The PDK used here is IHP SG13G2 with a modified .lib file: the timing, capacitance and power values were changed, while the .lef, .gds and wire RC files are unchanged. All results below are for the modified .lib, and differ from what the original PDK gives.

**config.mk**
```make
export PLATFORM = ihp-sg13g2
export DESIGN_NAME = l2_cacheline_adaptor
export DESIGN_NICKNAME = d
export VERILOG_FILES = /design/src/rtl/l2_cacheline_adaptor_pkg.sv /design/src/rtl/l2_cacheline_adaptor.sv
export SDC_FILE = /design/constraint.sdc
export NUM_CORES = 1
export LEC_CHECK = 0
export BUFFER_PORTS_ARGS = -buffer_cell sg13g2_buf_2
export CORE_MARGIN = 20
export CORE_UTILIZATION = 52
export CTS_CLUSTER_SIZE = 6
export DETAILED_ROUTE_END_ITERATION = 6
export HOLD_SLACK_MARGIN = 0.12
export LIB_FILES = /design/modified/sg13g2_stdcell_typ_1p20V_25C.lib
export PLACE_DENSITY = 0.89
export SLEW_MARGIN = 20
export SYNTH_ARGS = -nofsm -noshare
export SYNTH_HDL_FRONTEND = slang
export SYNTH_SLANG_ARGS = --single-unit
```
**constraint.sdc**
```tcl
create_clock -name clk -period 1.3 [get_ports clk]
set_input_delay 0.195 -clock clk [delete_from_list [all_inputs] [get_ports clk]]
set_output_delay 0.195 -clock clk [all_outputs]
set_load 0.01 [all_outputs]
```
**src/rtl/l2_cacheline_adaptor_pkg.sv**
```systemverilog
// Shared types and constants for the L2 cacheline to memory burst adaptor.
package l2_adaptor_types;

  localparam int BEATS    = 4;
  localparam int OFFSET_W = 5;

  typedef enum logic [1:0] {
    idle,
    read,
    write,
    done
  } adaptor_state_t;

endpackage

```
**src/rtl/l2_cacheline_adaptor.sv**
```systemverilog
// Bridges single-cycle cacheline transfers from the L2 cache to 4-beat
// burst transactions on physical memory. One transaction in flight at a time.
module l2_cacheline_adaptor
  import l2_adaptor_types::*;
#(
  parameter int LINE_W  = 256,
  parameter int BURST_W = 64,
  parameter int ADDR_W  = 32
) (
  input  logic              clk,
  input  logic              rst_n,
  input  logic [LINE_W-1:0] line_i,
  output logic [LINE_W-1:0] line_o,
  input  logic [ADDR_W-1:0] address_i,
  input  logic              read_i,
  input  logic              write_i,
  output logic              resp_o,
  input  logic [BURST_W-1:0] burst_i,
  output logic [BURST_W-1:0] burst_o,
  output logic [ADDR_W-1:0] address_o,
  output logic              read_o,
  output logic              write_o,
  input  logic              resp_i
);

  localparam int NB    = LINE_W / BURST_W;
  localparam int CNT_W = (NB > 1) ? $clog2(NB) : 1;
  localparam int OFF_W = $clog2(LINE_W / 8);
  localparam logic [CNT_W-1:0]  LAST_BEAT = CNT_W'(NB - 1);
  localparam logic [ADDR_W-1:0] ADDR_MASK = ~ADDR_W'((64'd1 << OFF_W) - 64'd1);

  adaptor_state_t    state;
  logic [CNT_W-1:0]  cnt;
  logic [LINE_W-1:0] wr_line;
  logic [ADDR_W-1:0] addr_q;

  // Memory address and write beat come only from registers, never from inputs.
  assign address_o = addr_q;
  assign burst_o   = wr_line[cnt*BURST_W +: BURST_W];

  // Transaction FSM: acceptance, beat counting and registered handshake outputs.
  always_ff @(posedge clk or negedge rst_n) begin
    if (!rst_n) begin
      state   <= idle;
      cnt     <= '0;
      resp_o  <= 1'b0;
      read_o  <= 1'b0;
      write_o <= 1'b0;
      addr_q  <= '0;
    end else begin
      case (state)
        idle: begin
          cnt    <= '0;
          resp_o <= 1'b0;
          // A simultaneous read and write is an L2 protocol error; the write wins.
          if (write_i) begin
            state   <= write;
            write_o <= 1'b1;
            addr_q  <= address_i & ADDR_MASK;
          end else if (read_i) begin
            state  <= read;
            read_o <= 1'b1;
            addr_q <= address_i & ADDR_MASK;
          end
        end
        read: begin
          if (resp_i) begin
            if (cnt == LAST_BEAT) begin
              state  <= done;
              read_o <= 1'b0;
              resp_o <= 1'b1;
              cnt    <= '0;
            end else begin
              cnt <= cnt + 1'b1;
            end
          end
        end
        write: begin
          if (resp_i) begin
            if (cnt == LAST_BEAT) begin
              state   <= done;
              write_o <= 1'b0;
              resp_o  <= 1'b1;
              cnt     <= '0;
            end else begin
              cnt <= cnt + 1'b1;
            end
          end
        end
        done: begin
          // Held requests are not re-accepted here; idle samples them next.
          resp_o <= 1'b0;
          state  <= idle;
        end
        default: begin
          state   <= idle;
          cnt     <= '0;
          resp_o  <= 1'b0;
          read_o  <= 1'b0;
          write_o <= 1'b0;
        end
      endcase
    end
  end

  // Line storage: latch the writeback line on acceptance, assemble read beats by slot.
  always_ff @(posedge clk or negedge rst_n) begin
    if (!rst_n) begin
      wr_line <= '0;
      line_o  <= '0;
    end else begin
      if (state == idle && write_i) begin
        wr_line <= line_i;
      end
      if (state == read && resp_i) begin
        line_o[cnt*BURST_W +: BURST_W] <= burst_i;
      end
    end
  end

endmodule

```
**ihp-sg13g2_excerpts/config.mk**
```make
# Excerpt of ihp-sg13g2/config.mk
# A value set with ?= is a default, which the design's own settings replace.
export DONT_USE_CELLS += \
sg13g2_lgcp_1 \
sg13g2_sighold \
sg13g2_slgcp_1 \
sg13g2_dfrbp_2
export MIN_ROUTING_LAYER    ?= Metal2
export MAX_ROUTING_LAYER    ?= Metal5
```
**ihp-sg13g2_excerpts/tech.lef**
```lef
# Excerpt of ihp-sg13g2/lef/sg13g2_tech.lef
LAYER Metal1
  TYPE ROUTING ;
  DIRECTION HORIZONTAL ;
  PITCH 0.42 ;
  WIDTH 0.16 ;
END Metal1
LAYER Metal2
  TYPE ROUTING ;
  DIRECTION VERTICAL ;
  PITCH 0.48 ;
  WIDTH 0.20 ;
END Metal2
LAYER Metal3
  TYPE ROUTING ;
  DIRECTION HORIZONTAL ;
  PITCH 0.42 ;
  WIDTH 0.20 ;
END Metal3
LAYER Metal4
  TYPE ROUTING ;
  DIRECTION VERTICAL ;
  PITCH 0.48 ;
  WIDTH 0.20 ;
END Metal4
LAYER Metal5
  TYPE ROUTING ;
  DIRECTION HORIZONTAL ;
  PITCH 0.42 ;
  WIDTH 0.20 ;
END Metal5
# Excerpt of ihp-sg13g2/lef/sg13g2_stdcell.lef
SITE CoreSite
  CLASS CORE ;
  SIZE 0.48 BY 3.78 ;
END CoreSite
```
**ihp-sg13g2_excerpts/setRC.tcl**
```tcl
# Excerpt of ihp-sg13g2/setRC.tcl
# kohm/um and pF/um, for estimates until the routed wires are extracted.
set_layer_rc -layer Metal2 -resistance 2.53519E-03 -capacitance 1.69121E-04
set_layer_rc -layer Metal3 -resistance 1.54329E-03 -capacitance 1.82832E-04
set_layer_rc -layer Metal4 -resistance 6.31424E-04 -capacitance 1.66454E-04
set_layer_rc -layer Metal5 -resistance 6.84051E-04 -capacitance 8.57431E-05
set_wire_rc -signal -resistance 2.07259E-03 -capacitance 1.73072E-04
set_wire_rc -clock -resistance 2.48603E-03 -capacitance 1.44812E-04
```
**ihp-sg13g2_excerpts/modified/cells.lib**
```liberty
/* Modified .lib (not the original IHP SG13G2 values) */
/* Excerpt of the modified library that the flow read. Cells: for some kinds of gate, the type with
   the most instances after synthesis of the first run. Some cells of the worst setup path after
   synthesis of the first run are included. Delay tables are given for some arcs of that path, cut
   to the rows and columns near its slews and loads. Where several tables fit an arc's edges, the
   slowest sets its delay; tables that set no delay on this path are left out. The other tables are
   samples, cut to their first index points. Other cells, attributes and tables are omitted. */
/* /design/modified/sg13g2_stdcell_typ_1p20V_25C.lib (modified) */
library (sg13g2_stdcell_typ_1p20V_25C) {
  delay_model : table_lookup;
  capacitive_load_unit (1,pf);
  leakage_power_unit : "1pW";
  time_unit : "1ns";
  voltage_unit : "1V";
  nom_voltage : 1.2;
  power_lut_template (POWER_7x7ds1) {
    variable_1 : input_transition_time;
    variable_2 : total_output_net_capacitance;
  }
  lu_table_template (TIMING_DELAY_7x7ds1) {
    variable_1 : input_net_transition;
    variable_2 : total_output_net_capacitance;
  }
  power_lut_template (passive_POWER_7x1ds1) {
    variable_1 : input_transition_time;
  }
  cell (sg13g2_a21oi_1) {
    area : 9.072;
    cell_leakage_power : 57.2385;
    pin (Y) {
      direction : "output";
      function : "!((A1*A2)+B1)";
      timing () {
        related_pin : "A1";
        timing_sense : negative_unate;
        timing_type : combinational;
        cell_rise (TIMING_DELAY_7x7ds1) {
          index_1 ("0.0186, 0.0966, 0.174");
          index_2 ("0.001, 0.0234, 0.039");
          values ( \
            "0.0487866, 0.185851, 0.279485", \
            "0.0755537, 0.219608, 0.313684", \
            "0.0902061, 0.24799, 0.343262" \
          );
        }
      }
    }
    pin (A1) {
      direction : "input";
      capacitance : 0.00256183;
    }
    pin (A2) {
      direction : "input";
      capacitance : 0.00259207;
    }
    pin (B1) {
      direction : "input";
      capacitance : 0.00244655;
    }
  }
  cell (sg13g2_and2_1) {
    area : 9.072;
    cell_leakage_power : 66.0528;
    pin (X) {
      direction : "output";
      function : "(A*B)";
      timing () {
        related_pin : "A";
        timing_sense : positive_unate;
        timing_type : combinational;
        cell_rise (TIMING_DELAY_7x7ds1) {
          index_1 ("0.0186, 0.0966, 0.174");
          index_2 ("0.001, 0.0234");
          values ( \
            "0.0848608, 0.172905", \
            "0.126064, 0.215354", \
            "0.153102, 0.24345" \
          );
        }
      }
    }
    pin (A) {
      direction : "input";
      capacitance : 0.00264426;
    }
    pin (B) {
      direction : "input";
      capacitance : 0.00263756;
    }
  }
  cell (sg13g2_buf_4) {
    area : 14.5152;
    pin (X) {
      direction : "output";
      function : "A";
      timing () {
        related_pin : "A";
        timing_sense : positive_unate;
        timing_type : combinational;
        cell_rise (TIMING_DELAY_7x7ds1) {
          index_1 ("0.0186, 0.0966");
          index_2 ("0.001, 0.0936, 0.156");
          values ( \
            "0.0517298, 0.106925, 0.139061", \
            "0.0821703, 0.138228, 0.170197" \
          );
        }
      }
    }
    pin (A) {
      direction : "input";
      capacitance : 0.00329491;
    }
  }
  cell (sg13g2_buf_8) {
    area : 23.5872;
    cell_leakage_power : 554.152;
    pin (X) {
      direction : "output";
      function : "A";
      timing () {
        related_pin : "A";
        timing_sense : positive_unate;
        timing_type : combinational;
        cell_rise (TIMING_DELAY_7x7ds1) {
          index_1 ("0.0186, 0.0966");
          index_2 ("0.001, 0.1872");
          values ( \
            "0.0407854, 0.093959", \
            "0.0683853, 0.122417" \
          );
        }
      }
      internal_power () {
        related_pin : "A";
        rise_power (POWER_7x7ds1) {
          index_1 ("0.0186, 0.0966");
          index_2 ("0.001, 0.1872, 0.312");
          values ( \
            "0.0741811, 0.0826651, 0.0830942", \
            "0.0727198, 0.0785904, 0.0806203" \
          );
        }
      }
    }
    pin (A) {
      direction : "input";
      capacitance : 0.00762354;
    }
  }
  cell (sg13g2_dfrbpq_1) {
    area : 48.9888;
    cell_leakage_power : 285.889;
    pin (Q) {
      direction : "output";
      function : "IQ";
      timing () {
        related_pin : "CLK";
        timing_sense : non_unate;
        timing_type : rising_edge;
        cell_rise (TIMING_DELAY_7x7ds1) {
          index_1 ("0.0186, 0.0966");
          index_2 ("0.001, 0.0234, 0.039");
          values ( \
            "0.207895, 0.294669, 0.35228", \
            "0.257864, 0.345404, 0.403168" \
          );
        }
      }
    }
    pin (CLK) {
      direction : "input";
      capacitance : 0.00232653;
      internal_power () {
        rise_power (passive_POWER_7x1ds1) {
          index_1 ("0.0186, 0.0966");
          values ( \
            "0.0130352, 0.0125794" \
          );
        }
      }
    }
    pin (D) {
      direction : "input";
      capacitance : 0.00119248;
    }
    pin (RESET_B) {
      direction : "input";
      capacitance : 0.00427279;
    }
    ff (IQ,IQN) {
      clear : "RESET_B'";
      clocked_on : "CLK";
      next_state : "D";
    }
  }
  cell (sg13g2_inv_1) {
    area : 5.4432;
    cell_leakage_power : 56.7029;
    pin (Y) {
      direction : "output";
      function : "!(A)";
      timing () {
        related_pin : "A";
        timing_sense : negative_unate;
        timing_type : combinational;
        cell_rise (TIMING_DELAY_7x7ds1) {
          index_1 ("0.0186, 0.0966, 0.174");
          index_2 ("0.001, 0.0234");
          values ( \
            "0.0217986, 0.0899907", \
            "0.0422234, 0.135022", \
            "0.0524269, 0.170692" \
          );
        }
      }
    }
    pin (A) {
      direction : "input";
      capacitance : 0.00278143;
    }
  }
  cell (sg13g2_mux2_1) {
    area : 18.144;
    cell_leakage_power : 137.95;
    pin (X) {
      direction : "output";
      function : "(!S*A0)+(S*A1)";
      internal_power () {
        related_pin : "S";
        rise_power (POWER_7x7ds1) {
          index_1 ("0.0186, 0.0966");
          index_2 ("0.001, 0.0234, 0.039");
          values ( \
            "0.0144321, 0.0150372, 0.0150809", \
            "0.0142868, 0.0148613, 0.0149542" \
          );
        }
      }
    }
    pin (A0) {
      direction : "input";
      capacitance : 0.00330885;
    }
    pin (A1) {
      direction : "input";
      capacitance : 0.00343269;
    }
    pin (S) {
      direction : "input";
      capacitance : 0.00600987;
    }
  }
  cell (sg13g2_mux4_1) {
    area : 38.1024;
    pin (X) {
      direction : "output";
      function : "(A0*(!S0*!S1))+(A1*(S0*!S1))+(A2*(!S0*S1))+(A3*(S0*S1))";
      timing () {
        related_pin : "S0";
        timing_sense : negative_unate;
        timing_type : combinational;
        when : "(A2 * !A3 * S1)";
        cell_fall (TIMING_DELAY_7x7ds1) {
          index_1 ("0.0186, 0.0966, 0.174");
          index_2 ("0.001, 0.0234");
          values ( \
            "0.253285, 0.358513", \
            "0.304756, 0.4098", \
            "0.337591, 0.44252" \
          );
        }
      }
    }
    pin (A0) {
      direction : "input";
      capacitance : 0.00331106;
    }
    pin (A1) {
      direction : "input";
      capacitance : 0.00328409;
    }
    pin (A2) {
      direction : "input";
      capacitance : 0.00330945;
    }
    pin (A3) {
      direction : "input";
      capacitance : 0.00338294;
    }
    pin (S0) {
      direction : "input";
      capacitance : 0.00981605;
    }
    pin (S1) {
      direction : "input";
      capacitance : 0.00597148;
    }
  }
  cell (sg13g2_nand2_2) {
    area : 10.8864;
    cell_leakage_power : 155.777;
    pin (Y) {
      direction : "output";
      function : "!(A*B)";
      timing () {
        related_pin : "A";
        timing_sense : negative_unate;
        timing_type : combinational;
        cell_rise (TIMING_DELAY_7x7ds1) {
          index_1 ("0.0186, 0.0966, 0.174");
          index_2 ("0.001, 0.0468");
          values ( \
            "0.023716, 0.100564", \
            "0.0452074, 0.150048", \
            "0.0555916, 0.189037" \
          );
        }
      }
    }
    pin (A) {
      direction : "input";
      capacitance : 0.00592712;
    }
    pin (B) {
      direction : "input";
      capacitance : 0.00605592;
    }
  }
  cell (sg13g2_nor2_1) {
    area : 7.2576;
    cell_leakage_power : 54.7295;
    pin (Y) {
      direction : "output";
      function : "!(A+B)";
      timing () {
        related_pin : "A";
        timing_sense : negative_unate;
        timing_type : combinational;
        cell_rise (TIMING_DELAY_7x7ds1) {
          index_1 ("0.0186, 0.0966, 0.174");
          index_2 ("0.001, 0.0234, 0.039");
          values ( \
            "0.0406895, 0.167729, 0.254815", \
            "0.0636423, 0.197919, 0.285297", \
            "0.076114, 0.22426, 0.312753" \
          );
        }
      }
    }
    pin (A) {
      direction : "input";
      capacitance : 0.00343597;
    }
    pin (B) {
      direction : "input";
      capacitance : 0.00329854;
    }
  }
  cell (sg13g2_o21ai_1) {
    area : 9.072;
    cell_leakage_power : 126.64;
    pin (Y) {
      direction : "output";
      function : "!((A1+A2)*B1)";
      timing () {
        related_pin : "A1";
        timing_sense : negative_unate;
        timing_type : combinational;
        cell_rise (TIMING_DELAY_7x7ds1) {
          index_1 ("0.0186, 0.0966, 0.174");
          index_2 ("0.001, 0.0234");
          values ( \
            "0.0655047, 0.219154", \
            "0.0934413, 0.250911", \
            "0.111606, 0.27809" \
          );
        }
      }
    }
    pin (A1) {
      direction : "input";
      capacitance : 0.00296696;
    }
    pin (A2) {
      direction : "input";
      capacitance : 0.00293973;
    }
    pin (B1) {
      direction : "input";
      capacitance : 0.00282447;
    }
  }
  cell (sg13g2_or2_1) {
    area : 9.072;
    cell_leakage_power : 94.2139;
    pin (X) {
      direction : "output";
      function : "(A+B)";
      timing () {
        related_pin : "A";
        timing_sense : positive_unate;
        timing_type : combinational;
        cell_rise (TIMING_DELAY_7x7ds1) {
          index_1 ("0.0186, 0.0966");
          index_2 ("0.001, 0.0234");
          values ( \
            "0.059185, 0.128458", \
            "0.0982069, 0.168029" \
          );
        }
      }
    }
    pin (A) {
      direction : "input";
      capacitance : 0.00251812;
    }
    pin (B) {
      direction : "input";
      capacitance : 0.00234306;
    }
  }
  cell (sg13g2_tielo) {
    area : 7.2576;
    cell_leakage_power : 35.2873;
    pin (L_LO) {
      direction : "output";
      function : "0";
    }
  }
}
```
Results with the modified .lib:
-- Cells and area after synthesis of the first run, for the excerpt's cell types
- instances and area (cell type ; number ; area of all instances (sq um)):
    dfrbpq_1 ; 546 ; 26747.9
    mux2_1 ; 539 ; 9779.6
    mux4_1 ; 64 ; 2438.6
    buf_8 ; 41 ; 967.1
    buf_4 ; 25 ; 362.9
    a21oi_1 ; 5 ; 45.4
    nor2_1 ; 4 ; 29.0
    nand2_2 ; 3 ; 32.7
    o21ai_1 ; 3 ; 27.2
    or2_1 ; 2 ; 18.1
    inv_1 ; 2 ; 10.9
    and2_1 ; 1 ; 9.1
    tielo ; 1 ; 7.3
    other types (13) ; 35 ; 341.1
    total ; 1271 ; 40816.7

-- Cell delays on the worst setup path before layout of the first run
No wires, ideal clock.
- path type: register to output
- launch clock arrival: 0.0000 ns
- arcs (cell type ; arc ; transitions ; slew at the input (ns) ; output load (pF) ; arc delay (ns)):
    dfrbpq_1 ; CLK to Q ; rise to rise ; 0.0000 ; 0.0078 ; 0.2221
    buf_8 ; A to X ; rise to rise ; 0.0573 ; 0.0302 ; 0.0629
    buf_4 ; A to X ; rise to rise ; 0.0220 ; 0.0839 ; 0.1025
    buf_4 ; A to X ; rise to rise ; 0.0714 ; 0.1170 ; 0.1401
    mux4_1 ; S0 to X ; rise to fall ; 0.0953 ; 0.0100 ; 0.3461
- arrival: 0.8737 ns
- data required time: 1.1050 ns
- path slack: 0.2313 ns

Results with the modified .lib:
==> results.yml, run 1 <==
timing:
  finalCritPeriodShare_pct: 99.4
  final_hold_viol_count: 0
  fmax_mhz: 774
  slew_violations: 0
  fin_hold_ws_ns: 0.181
  worstMarginPinSlew_ns: 0.219
  setup_tns_ns: 0
  rsz0062_at_grt: "true"
  setup_viol: 0
  relSlewSlack_pct: 91.3
  fin_crit_ns: 1.29
  skew_ns: 0.0101
  drv_fanout: 1
drt:
  routed_wl_um: 116000
  drtIter0Drc: 1113
  drc: 0
  vias: 15800
  via_per_inst: 6.95
  wl_metal2_um: 59600
  wl_per_cell_um: 51.1
  dr_wl_metal4_um: 3970
  dr.pass1.iters: 5
  wl_metal3_um: 52700
  ant_nets: 0
synth:
  synth.distinct_cells: 26
  syn_area_per_cell_um2: 32.1
  yosysWarnings: 1
  yosys_register_bits: 546
  synthesis.area_mm2: 0.0408
  yosysSeqAreaShare_pct: 65.5
  netlist_instances: 1271
pwr:
  irDropWorstVdd_mv: 39.8
  p_leak_nw: 1300
  power.density_mw_per_mm2: 1910
cts:
  cts_sinks: 546
  ctsHtreeMaxLevel: 4
  worstSkewPairLatency_ns: 0.22
  clk_pin_slew_worst_paths_ns: 0.02
  clk_path_buf_depth: 3
  cts_tree: "built"
  numCtsBuffers: 108
  root_buffer: "buf_16"
  cts_hold_buf: 0
floorplanning:
  fp.dieH_um: 320
  pin_count: 712
  core-area_mm2: 0.0772
  n_tap_cell: 0
  start_util_pct: 52.9
  die_area_mm2: 0.103
  rows: 73
  fp.dieW_um: 320
placed_design:
  place_congestion: 0.679
  portBuffers: 701
  hpwl_um: 80800
  place_inst: 2140
worst_setup_path:
  crit_required_ns: 1.33
  reg2reg_slack_ns: 0.008
  cp.arrival_ns: 1.32
  cp-end-kind: "flip-flop"
  cp-start-kind: "flip-flop"
  path_class: "reg -> reg"
  crit_path_max_fanout: 8
cells_and_area:
  final_cell_mix: "buf_2, dfrbpq_1, mux2_1"
  n_antenna_cell: 0
  multi_input_area_mm2: 0.0126
  fill_cells: 2696
  finalNetCount: 2631
  syn_to_final_growth_pct: 33.4
  seqCellArea_mm2: 0.0268
  final_common_cell: "buf_2"
  stdcell_count: 2277
  drive_above_1_share_pct: 42.0
run_status:
  status: "finished, violations left"
  violations: "fanout limit"
flow_run:
  drv_cap: 0
grt:
  grt_pass1_wl_um: 160000
  grt_max_degree: 17
  grt_pass1_vias: 16600
  antenna_found_initial: 0
  grt-ovfl-total: 0
  grt_usage_pct: 14.2
min_path:
  hold_class: "in -> reg"
## metal layers
metal	GRT usage, %	vias to the layer above	part of all wire (%)
Metal1	-	7207	-
Metal2	34.7	8061	51
Metal3	22.7	546	45
Metal4	0.637	13	3.4
Metal5	0.0433	-	0.16
## area by class of cell
| class | count | share of cell area [%] |
|---|---|---|
| timing repair buffer | 973 | 18.3 |
| clock buffer | 113 | 9.41 |
| tie | 5 | 0.0666 |
| multi-input combinational | 638 | 23.1 |
| sequential | 546 | 49.1 |
| inverter | 2 | 0.0200 |
## stage by stage
| step | power, mW | util (%) | setup WS, ns | instance area (um2) |
|---|---|---|---|---|
| 6_report | 104 | 70.5 | 0.00761 | 54500 |
| 5_1_grt | 106 | 70.5 | -0.0640 | 54500 |
| 4_1_cts | 103 | 70.0 | -0.0428 | 54000 |
| 3_5_place_dp | 69.5 | 62.3 | -0.174 | 48100 |
| 3_3_place_gp | 68.8 | 62.3 | 0.0282 | 48100 |
| 2_1_floorplan | 58.2 | - | 0.231 | 40800 |
## worst max-delay path, stage by stage (launching register included)
cell	delay [ns]
dfrbpq_2	0.26
buf_8	0.08
buf_1	0.06
nand3_1	0.13
nor2_2	0.08
buf_2	0.07
buf_8	0.05
buf_4	0.07
buf_8	0.07
mux2_1	0.24
## final timing paths
kind	depth (start not counted)	from	end
worst min-delay path	3	read_i	read_o
worst min register to register	2	read_o	read_o
min in group asynchronous	2	rst_n	line_o[162]
worst max register to register	9	cnt[0]	line_o[220]
max in group asynchronous	4	rst_n	wr_line[39]
worst max-delay path	9	cnt[0]	line_o[220]
## report_power, final
group	total [mW]	switching [mW]	internal (mW)
clock network	30.6	5.27	25.4
logic	29.9	8.65	21.2
registers	43.5	3.82	39.7
## logic make-up (layout without fill, tap and decap cells)
logic type      count (synthesis)  in the layout  share of synthesized area [%]
compound gates                  9              9                          0.204
buf+inv                        86           1088                           3.64
flops                         546            546                           65.5
mux                           603            603                           29.9
other cells                     1              5                         0.0178
simple gates                   26             26                          0.676
## Yosys cell counts (all sizes together)
cell	n	area, um2
nand2	4	39.9
nor3	3	34.5
nor2b	2	18.1
nor4	2	43.5
buf	84	1470
inv	2	10.9
mux2	539	9780
dfrbpq	546	26700
a22oi	1	10.8
nand4	1	10.9
a21oi	5	45.4
nand3	2	18.1
o21ai	3	27.2
nand2b	3	32.7
nor2	6	50.8
and2	1	9.07
mux4	64	2440
tielo	1	7.26
or2	2	18.1
## timing repair
action                                  CTS  global route
pin swaps                                 1             5
gates resized for setup                  66            37
endpoints found under the setup margin  114           185
setup buffers                            16             9
gates cloned                              0             0
## flip-flops by register name, indices dropped and copies added, names as in the netlist
| register | count |
|---|---|
| read_o | 1 |
| write_o | 1 |
| wr_line | 256 |
| state | 2 |
| resp_o | 1 |
| line_o | 256 |
| address_o | 27 |
| cnt | 2 |
No activity file was read; power rests on OpenSTA's default activity.
==> run 2: changes to the inputs <==
--- a/config.mk
+++ b/config.mk
@@ -5,9 +5,10 @@
 export SDC_FILE = /design/constraint.sdc
 export NUM_CORES = 1
 export LEC_CHECK = 0
+export ABC_AREA = 1
 export BUFFER_PORTS_ARGS = -buffer_cell sg13g2_buf_2
 export CORE_MARGIN = 20
-export CORE_UTILIZATION = 52
+export CORE_UTILIZATION = 53
 export CTS_CLUSTER_SIZE = 6
 export DETAILED_ROUTE_END_ITERATION = 6
 export HOLD_SLACK_MARGIN = 0.12
Results with the modified .lib:
==> run 2 against run 1 <==
Compared with the run above: the flow finishes with violations (fanout limit, setup timing); power rose by 2.7%; setup slack worse by 0.13 ns; sequential share of layout area fell by 4.0 points; area after synthesis grew 6.0%; clock skew decreased by 0.0019 ns; register-to-register slack worse by 0.09 ns; critical path type is now reg -> out; critical endpoint is now burst_o[47].
==> results.yml, run 2 <==
timing:
  worstMarginPinSlew_ns: 0.306
  final_hold_viol_count: 0
  finalCritPeriodShare_pct: 109
  fin_crit_ns: 1.42
  slew_violations: 0
  rsz0062_at_grt: "true"
  fin_ws_ns: -0.118
  setup_viol: 50
  skew_ns: 0.00815
  fin_hold_ws_ns: 0.159
  drv_fanout: 1
  fmax_mhz: 705
  relSlewSlack_pct: 87.8
drt:
  routed_wl_um: 163000
  via_per_inst: 7.37
  drc: 0
  vias: 26500
  dr.pass1.iters: 6
  drtIter0Drc: 3536
  ant_nets: 0
  wl_per_cell_um: 45.4
floorplanning:
  fp.dieH_um: 326
  start_util_pct: 54.2
  n_tap_cell: 0
  pin_count: 712
  fp.dieW_um: 326
  rows: 74
  die_area_mm2: 0.106
  core-area_mm2: 0.0799
worst_setup_path:
  cp-start-kind: "flip-flop"
  crit_required_ns: 1.11
  cp-end-kind: "primary output"
  path_class: "reg -> out"
  cp.arrival_ns: 1.22
  crit_path_max_fanout: 7
synth:
  synthMostInstantiatedCell: "dfrbpq_1"
  synth_common_cells: "dfrbpq_1, nand2_1, inv_1"
  synth.distinct_cells: 23
  yosysSeqAreaShare_pct: 61.8
  yosysWarnings: 1
  netlist_instances: 2378
  synth.top_cell.area_share_pct: 61.8
  synth_ff_type: "dfrbpq_1"
  syn_area_per_cell_um2: 18.2
  synthesis.area_mm2: 0.0433
  yosys_register_bits: 546
  synthTopCellsByArea: "dfrbpq_1, o21ai_1, nand2_1, inv_1, a22oi_1"
  yosysTopAreaCell: "dfrbpq_1"
placed_design:
  dp_slack_ns: 0.0693
  place_inst: 3308
  place_congestion: 0.625
  hpwl_um: 88100
  portBuffers: 701
grt:
  grt_usage_pct: 18.1
  grt_pass1_vias: 24000
  grt-ovfl-total: 0
  grt_pass1_wl_um: 215000
  grt_max_degree: 17
  antenna_found_initial: 0
flow_run:
  drv_cap: 0
cells_and_area:
  finalNetCount: 3952
  stdcell_count: 3598
  drive_above_1_share_pct: 33.2
  final_common_cell: "buf_2"
  final_util_pct: 74.2
  final_cell_mix: "buf_2, dfrbpq_1, nand2_1"
  syn_to_final_growth_pct: 37.0
  n_antenna_cell: 0
cts:
  clk_path_buf_depth: 3
  clk_pin_slew_worst_paths_ns: 0.02
  numCtsBuffers: 108
  root_buffer: "buf_16"
  ctsHtreeMaxLevel: 4
  cts_sinks: 546
  worstSkewPairLatency_ns: 0.22
  cts_tree: "built"
pwr:
  p_leak_nw: 1330
  irDropWorstVdd_mv: 42.2
  power.density_mw_per_mm2: 1800
min_path:
  hold_class: "in -> reg"
run_status:
  violations: "fanout limit, setup timing"
  status: "finished, violations left"
-- run 2: cell count changes in the layout (fill, tap and decap cells not counted), sizes merged, moves of 3 or more --
cell	before	now
buf	1086	1255
o21ai	3	353
dlygate4sd3	0	126
a21oi	5	195
a22oi	1	127
mux2	539	0
nor2	6	203
mux4	64	0
nor3	3	0
nand2	4	424
inv	2	356
-- run 2: worst max-delay path: stages (launching register included) --
cell	delay, ns
dfrbpq_2	0.28
buf_2	0.08
nor2_2	0.04
buf_8	0.07
buf_16	0.06
buf_16	0.05
buf_16	0.05
a22oi_1	0.15
nand2_1	0.13
buf_2	0.09
-- run 2: cell type report --
cell class                 count  area (um2)
clock buffer                 113        5130
multi-input combinational   1310       11900
inverter                     356        1950
timing repair buffer        1268       13600
tie                            5        36.3
fill                        2627       20600
sequential                   546       26800
-- run 2: per-stage QoR --
step	cell area (um2)	TNS [ns]	power (mW)
final	59300	-1.80	107
after global routing	59300	-8.14	109
after CTS	58200	-1.10	101
after detailed placement	50200	0	66.7
after global placement	50200	0	65.8
after floorplan	43300	0	54.6
-- run 2: path summary, 6_finish.rpt --
check,slack [ns],endpoint,from,cells after the start
setup / recovery,-0.12,burst_o[47],cnt[0],9
hold / removal,0.16,wr_line[195],line_i[195],3
setup reg to reg,-0.08,wr_line[154],state[0],8
hold reg to reg,0.36,read_o,read_o,2
max in group asynchronous,0.33,line_o[31],rst_n,5
min in group asynchronous,0.30,line_o[255],rst_n,1
-- run 2: cell families (layout without fill, tap and decap cells) --
group | after synthesis | after routing | synth area share [%]
compound gates | 675 | 675 | 15.7
xor+xnor | 1 | 1 | 0.0335
buf+inv | 521 | 1737 | 11.1
flops | 546 | 546 | 61.8
other cells | 1 | 5 | 0.0168
simple gates | 634 | 634 | 11.4
-- run 2: where the power goes --
part	total [mW]	internal [mW]	switching [mW]
sequential	43.9	39.9	3.96
clock	31.1	25.4	5.67
combinational	31.9	18.3	13.5
-- run 2: what timing repair did --
item | in CTS | in global routing
resized for setup | 96 | 109
setup endpoints to repair | 65 | 214
setup buffers | 24 | 37
hold buffers | 123 | 3
pin swaps | 33 | 56
hold endpoints to repair | 123 | 3
-- run 2: per-layer routing --
layer	track usage (%)	up-vias	wire length, um
Metal1	-	10500	-
Metal2	45.4	12600	71300
Metal5	0.0736	-	1400
Metal4	5.31	187	29800
Metal3	24.6	3174	60700
==> run 3: changes to the inputs <==
==> constraint.sdc (replaced) <==
create_clock -name clk -period 1.3 [get_ports clk]
set_input_delay 0.065 -clock clk [delete_from_list [all_inputs] [get_ports clk]]
set_output_delay 0.065 -clock clk [all_outputs]
set_load 0.01 [all_outputs]
Results with the modified .lib:
==> run 3 against run 2 <==
Compared with the run above: the flow still finishes with violations (fanout limit, setup timing); setup slack better by 0.063 ns; critical endpoint is now wr_line[173]; sequential share of layout area fell by 2.0 points; utilization rose by 3.4 points; critical path depth shrank 1; first-iteration DRC count rose by 17%; via count is 8.7% higher; die area is the same; clock skew is 0.0049 ns higher; global-route usage grew 2.3 points; final area grew 4.6%; critical path type is now reg -> reg; wire length increased by 13%; combinational power fell by 2%.
==> results.yml, run 3 (synthesis gave the netlist of run 2 again) <==
timing:
  finalCritPeriodShare_pct: 104
  worstMarginPinSlew_ns: 0.283
  setup_tns_ns: -0.230
  slew_violations: 0
  skew_ns: 0.0130
  fin_ws_ns: -0.0552
  final_hold_viol_count: 0
  drv_fanout: 1
  setup_viol: 10
  relSlewSlack_pct: 88.7
  fin_crit_ns: 1.36
  rsz0062_at_grt: "true"
  fmax_mhz: 738
worst_setup_path:
  reg2reg_slack_ns: -0.06
  cp-start-kind: "flip-flop"
  cp_slowest_cell: "o21ai_1"
  path_delay_family: "buffers and inverters"
  timing.rr.start: "state[0]"
  r2r-end: "wr_line[173]"
  path_class: "reg -> reg"
  cp.arrival_ns: 1.32
  cp_slowest_stage_delay_ns: 0.26
  crit_buf_inv: 5
  crit_required_ns: 1.26
  crit_end: "wr_line[173]"
  worstSetupPathDepth: 8
  crit_path_max_fanout: 8
  crit_start: "state[0]"
  cp-end-kind: "flip-flop"
  rr_worst_depth: 8
  path_cells: "buf_1, nor2_2, nand2_2, buf_8, buf_8, buf_2, buf_2, o21ai_1"
grt:
  grt_max_degree: 17
  grt_pass1_wl_um: 239000
  grt_usage_pct: 20.4
  grt_pass1_vias: 25700
  antenna_found_initial: 0
  grt-ovfl-total: 0
floorplanning:
  fp.dieW_um: 326
  pin_count: 712
  fp.dieH_um: 326
  n_tap_cell: 0
  start_util_pct: 54.2
  die_area_mm2: 0.106
  core-area_mm2: 0.0799
  rows: 74
drt:
  via_per_inst: 7.60
  dr.pass1.iters: 6
  ant_nets: 0
  wl_metal3_um: 65100
  wl_per_cell_um: 48.8
  vias: 28800
  routed_wl_um: 185000
  wl_metal2_um: 76400
  drc: 0
  drtIter0Drc: 4127
  dr_wl_metal4_um: 41800
run_status:
  status: "finished, violations left"
  violations: "fanout limit, setup timing"
pwr:
  p_leak_nw: 1280
  power.density_mw_per_mm2: 1730
  irDropWorstVdd_mv: 35.4
  finalPower_mw: 107
cells_and_area:
  final_common_cell: "buf_2"
  final_cell_mix: "buf_2, dfrbpq_1, nand2_1"
  syn_to_final_growth_pct: 43.3
  finalNetCount: 4145
  drive_above_1_share_pct: 30.3
cts:
  ctsHtreeMaxLevel: 4
  cts_sinks: 546
  numCtsBuffers: 108
  worstSkewPairLatency_ns: 0.23
  cts_tree: "built"
  root_buffer: "buf_16"
  clk_path_buf_depth: 3
  clk_pin_slew_worst_paths_ns: 0.02
min_path:
  hold_class: "in -> async"
placed_design:
  hpwl_um: 87600
  place_congestion: 0.622
  portBuffers: 701
flow_run:
  drv_cap: 0
[run 3: cell type report]
cell class / instances / area [um2]
Sequential cell: 546 / 26800
Multi-Input combinational cell: 1310 / 11800
Timing Repair Buffer: 1461 / 16300
Antenna cell: 2 / 10.9
Tie cell: 5 / 36.3
Fill cell: 2327 / 17800
Clock buffer: 113 / 5130
Inverter: 356 / 1950
[run 3: worst min path at each step]
stage	start	to	slack, ns	cells past startpoint
after detailed placement	line_i[156]	wr_line[156]	0.24	3
after floorplan	address_i[10]	address_o[10]	0.18	2
after global placement	address_i[20]	address_o[20]	0.23	3
after global routing	burst_i[51]	line_o[51]	0.13	3
final	rst_n	wr_line[54]	0.16	2
after CTS	burst_i[6]	line_o[6]	0.12	3
[run 3: per-stage QoR]
| stage | std cells | setup WS, ns | util, % | area (um2) | hold slack [ns] |
|---|---|---|---|---|---|
| 2_1_floorplan | 2382 | 0.327 | - | 43300 | 0.178 |
| 3_3_place_gp | 3290 | 0.0765 | 62.6 | 50000 | 0.230 |
| 3_5_place_dp | 3291 | 0.0378 | 62.6 | 50000 | 0.235 |
| 4_1_cts | 3754 | -0.0379 | 76.2 | 60900 | 0.122 |
| 5_1_grt | 3791 | -0.113 | 77.6 | 62000 | 0.130 |
| 6_report | 3793 | -0.0552 | 77.7 | 62000 | 0.161 |
[run 3: power breakdown]
part	total (mW)	internal (mW)	switching (mW)
combinational	31.4	17.2	14.1
clock	31.4	25.4	5.97
sequential	44.4	39.9	4.43
[run 3: metal layers]
layer	vias to the layer above	part of all wire, %	GRT usage [%]
Metal5	-	0.99	0.0288
Metal4	362	23	9.23
Metal3	3919	35	26.0
Metal2	13600	41	49.9
Metal1	10900	-	-
[run 3: timing repair]
item / CTS / global route
pin swaps: 6 / 40
resized for setup: 28 / 118
hold buffers: 347 / 3
setup buffers: 3 / 35
endpoints found under the hold margin: 520 / 5
setup endpoints to repair: 66 / 174
[run 3: worst register-to-register path, stage by stage, from the launching register on]
cell      delay, ns
dfrbpq_2       0.24
buf_1          0.08
nor2_2         0.07
nand2_2        0.09
buf_8          0.08
buf_8          0.07
buf_2          0.09
buf_2          0.11
o21ai_1        0.27
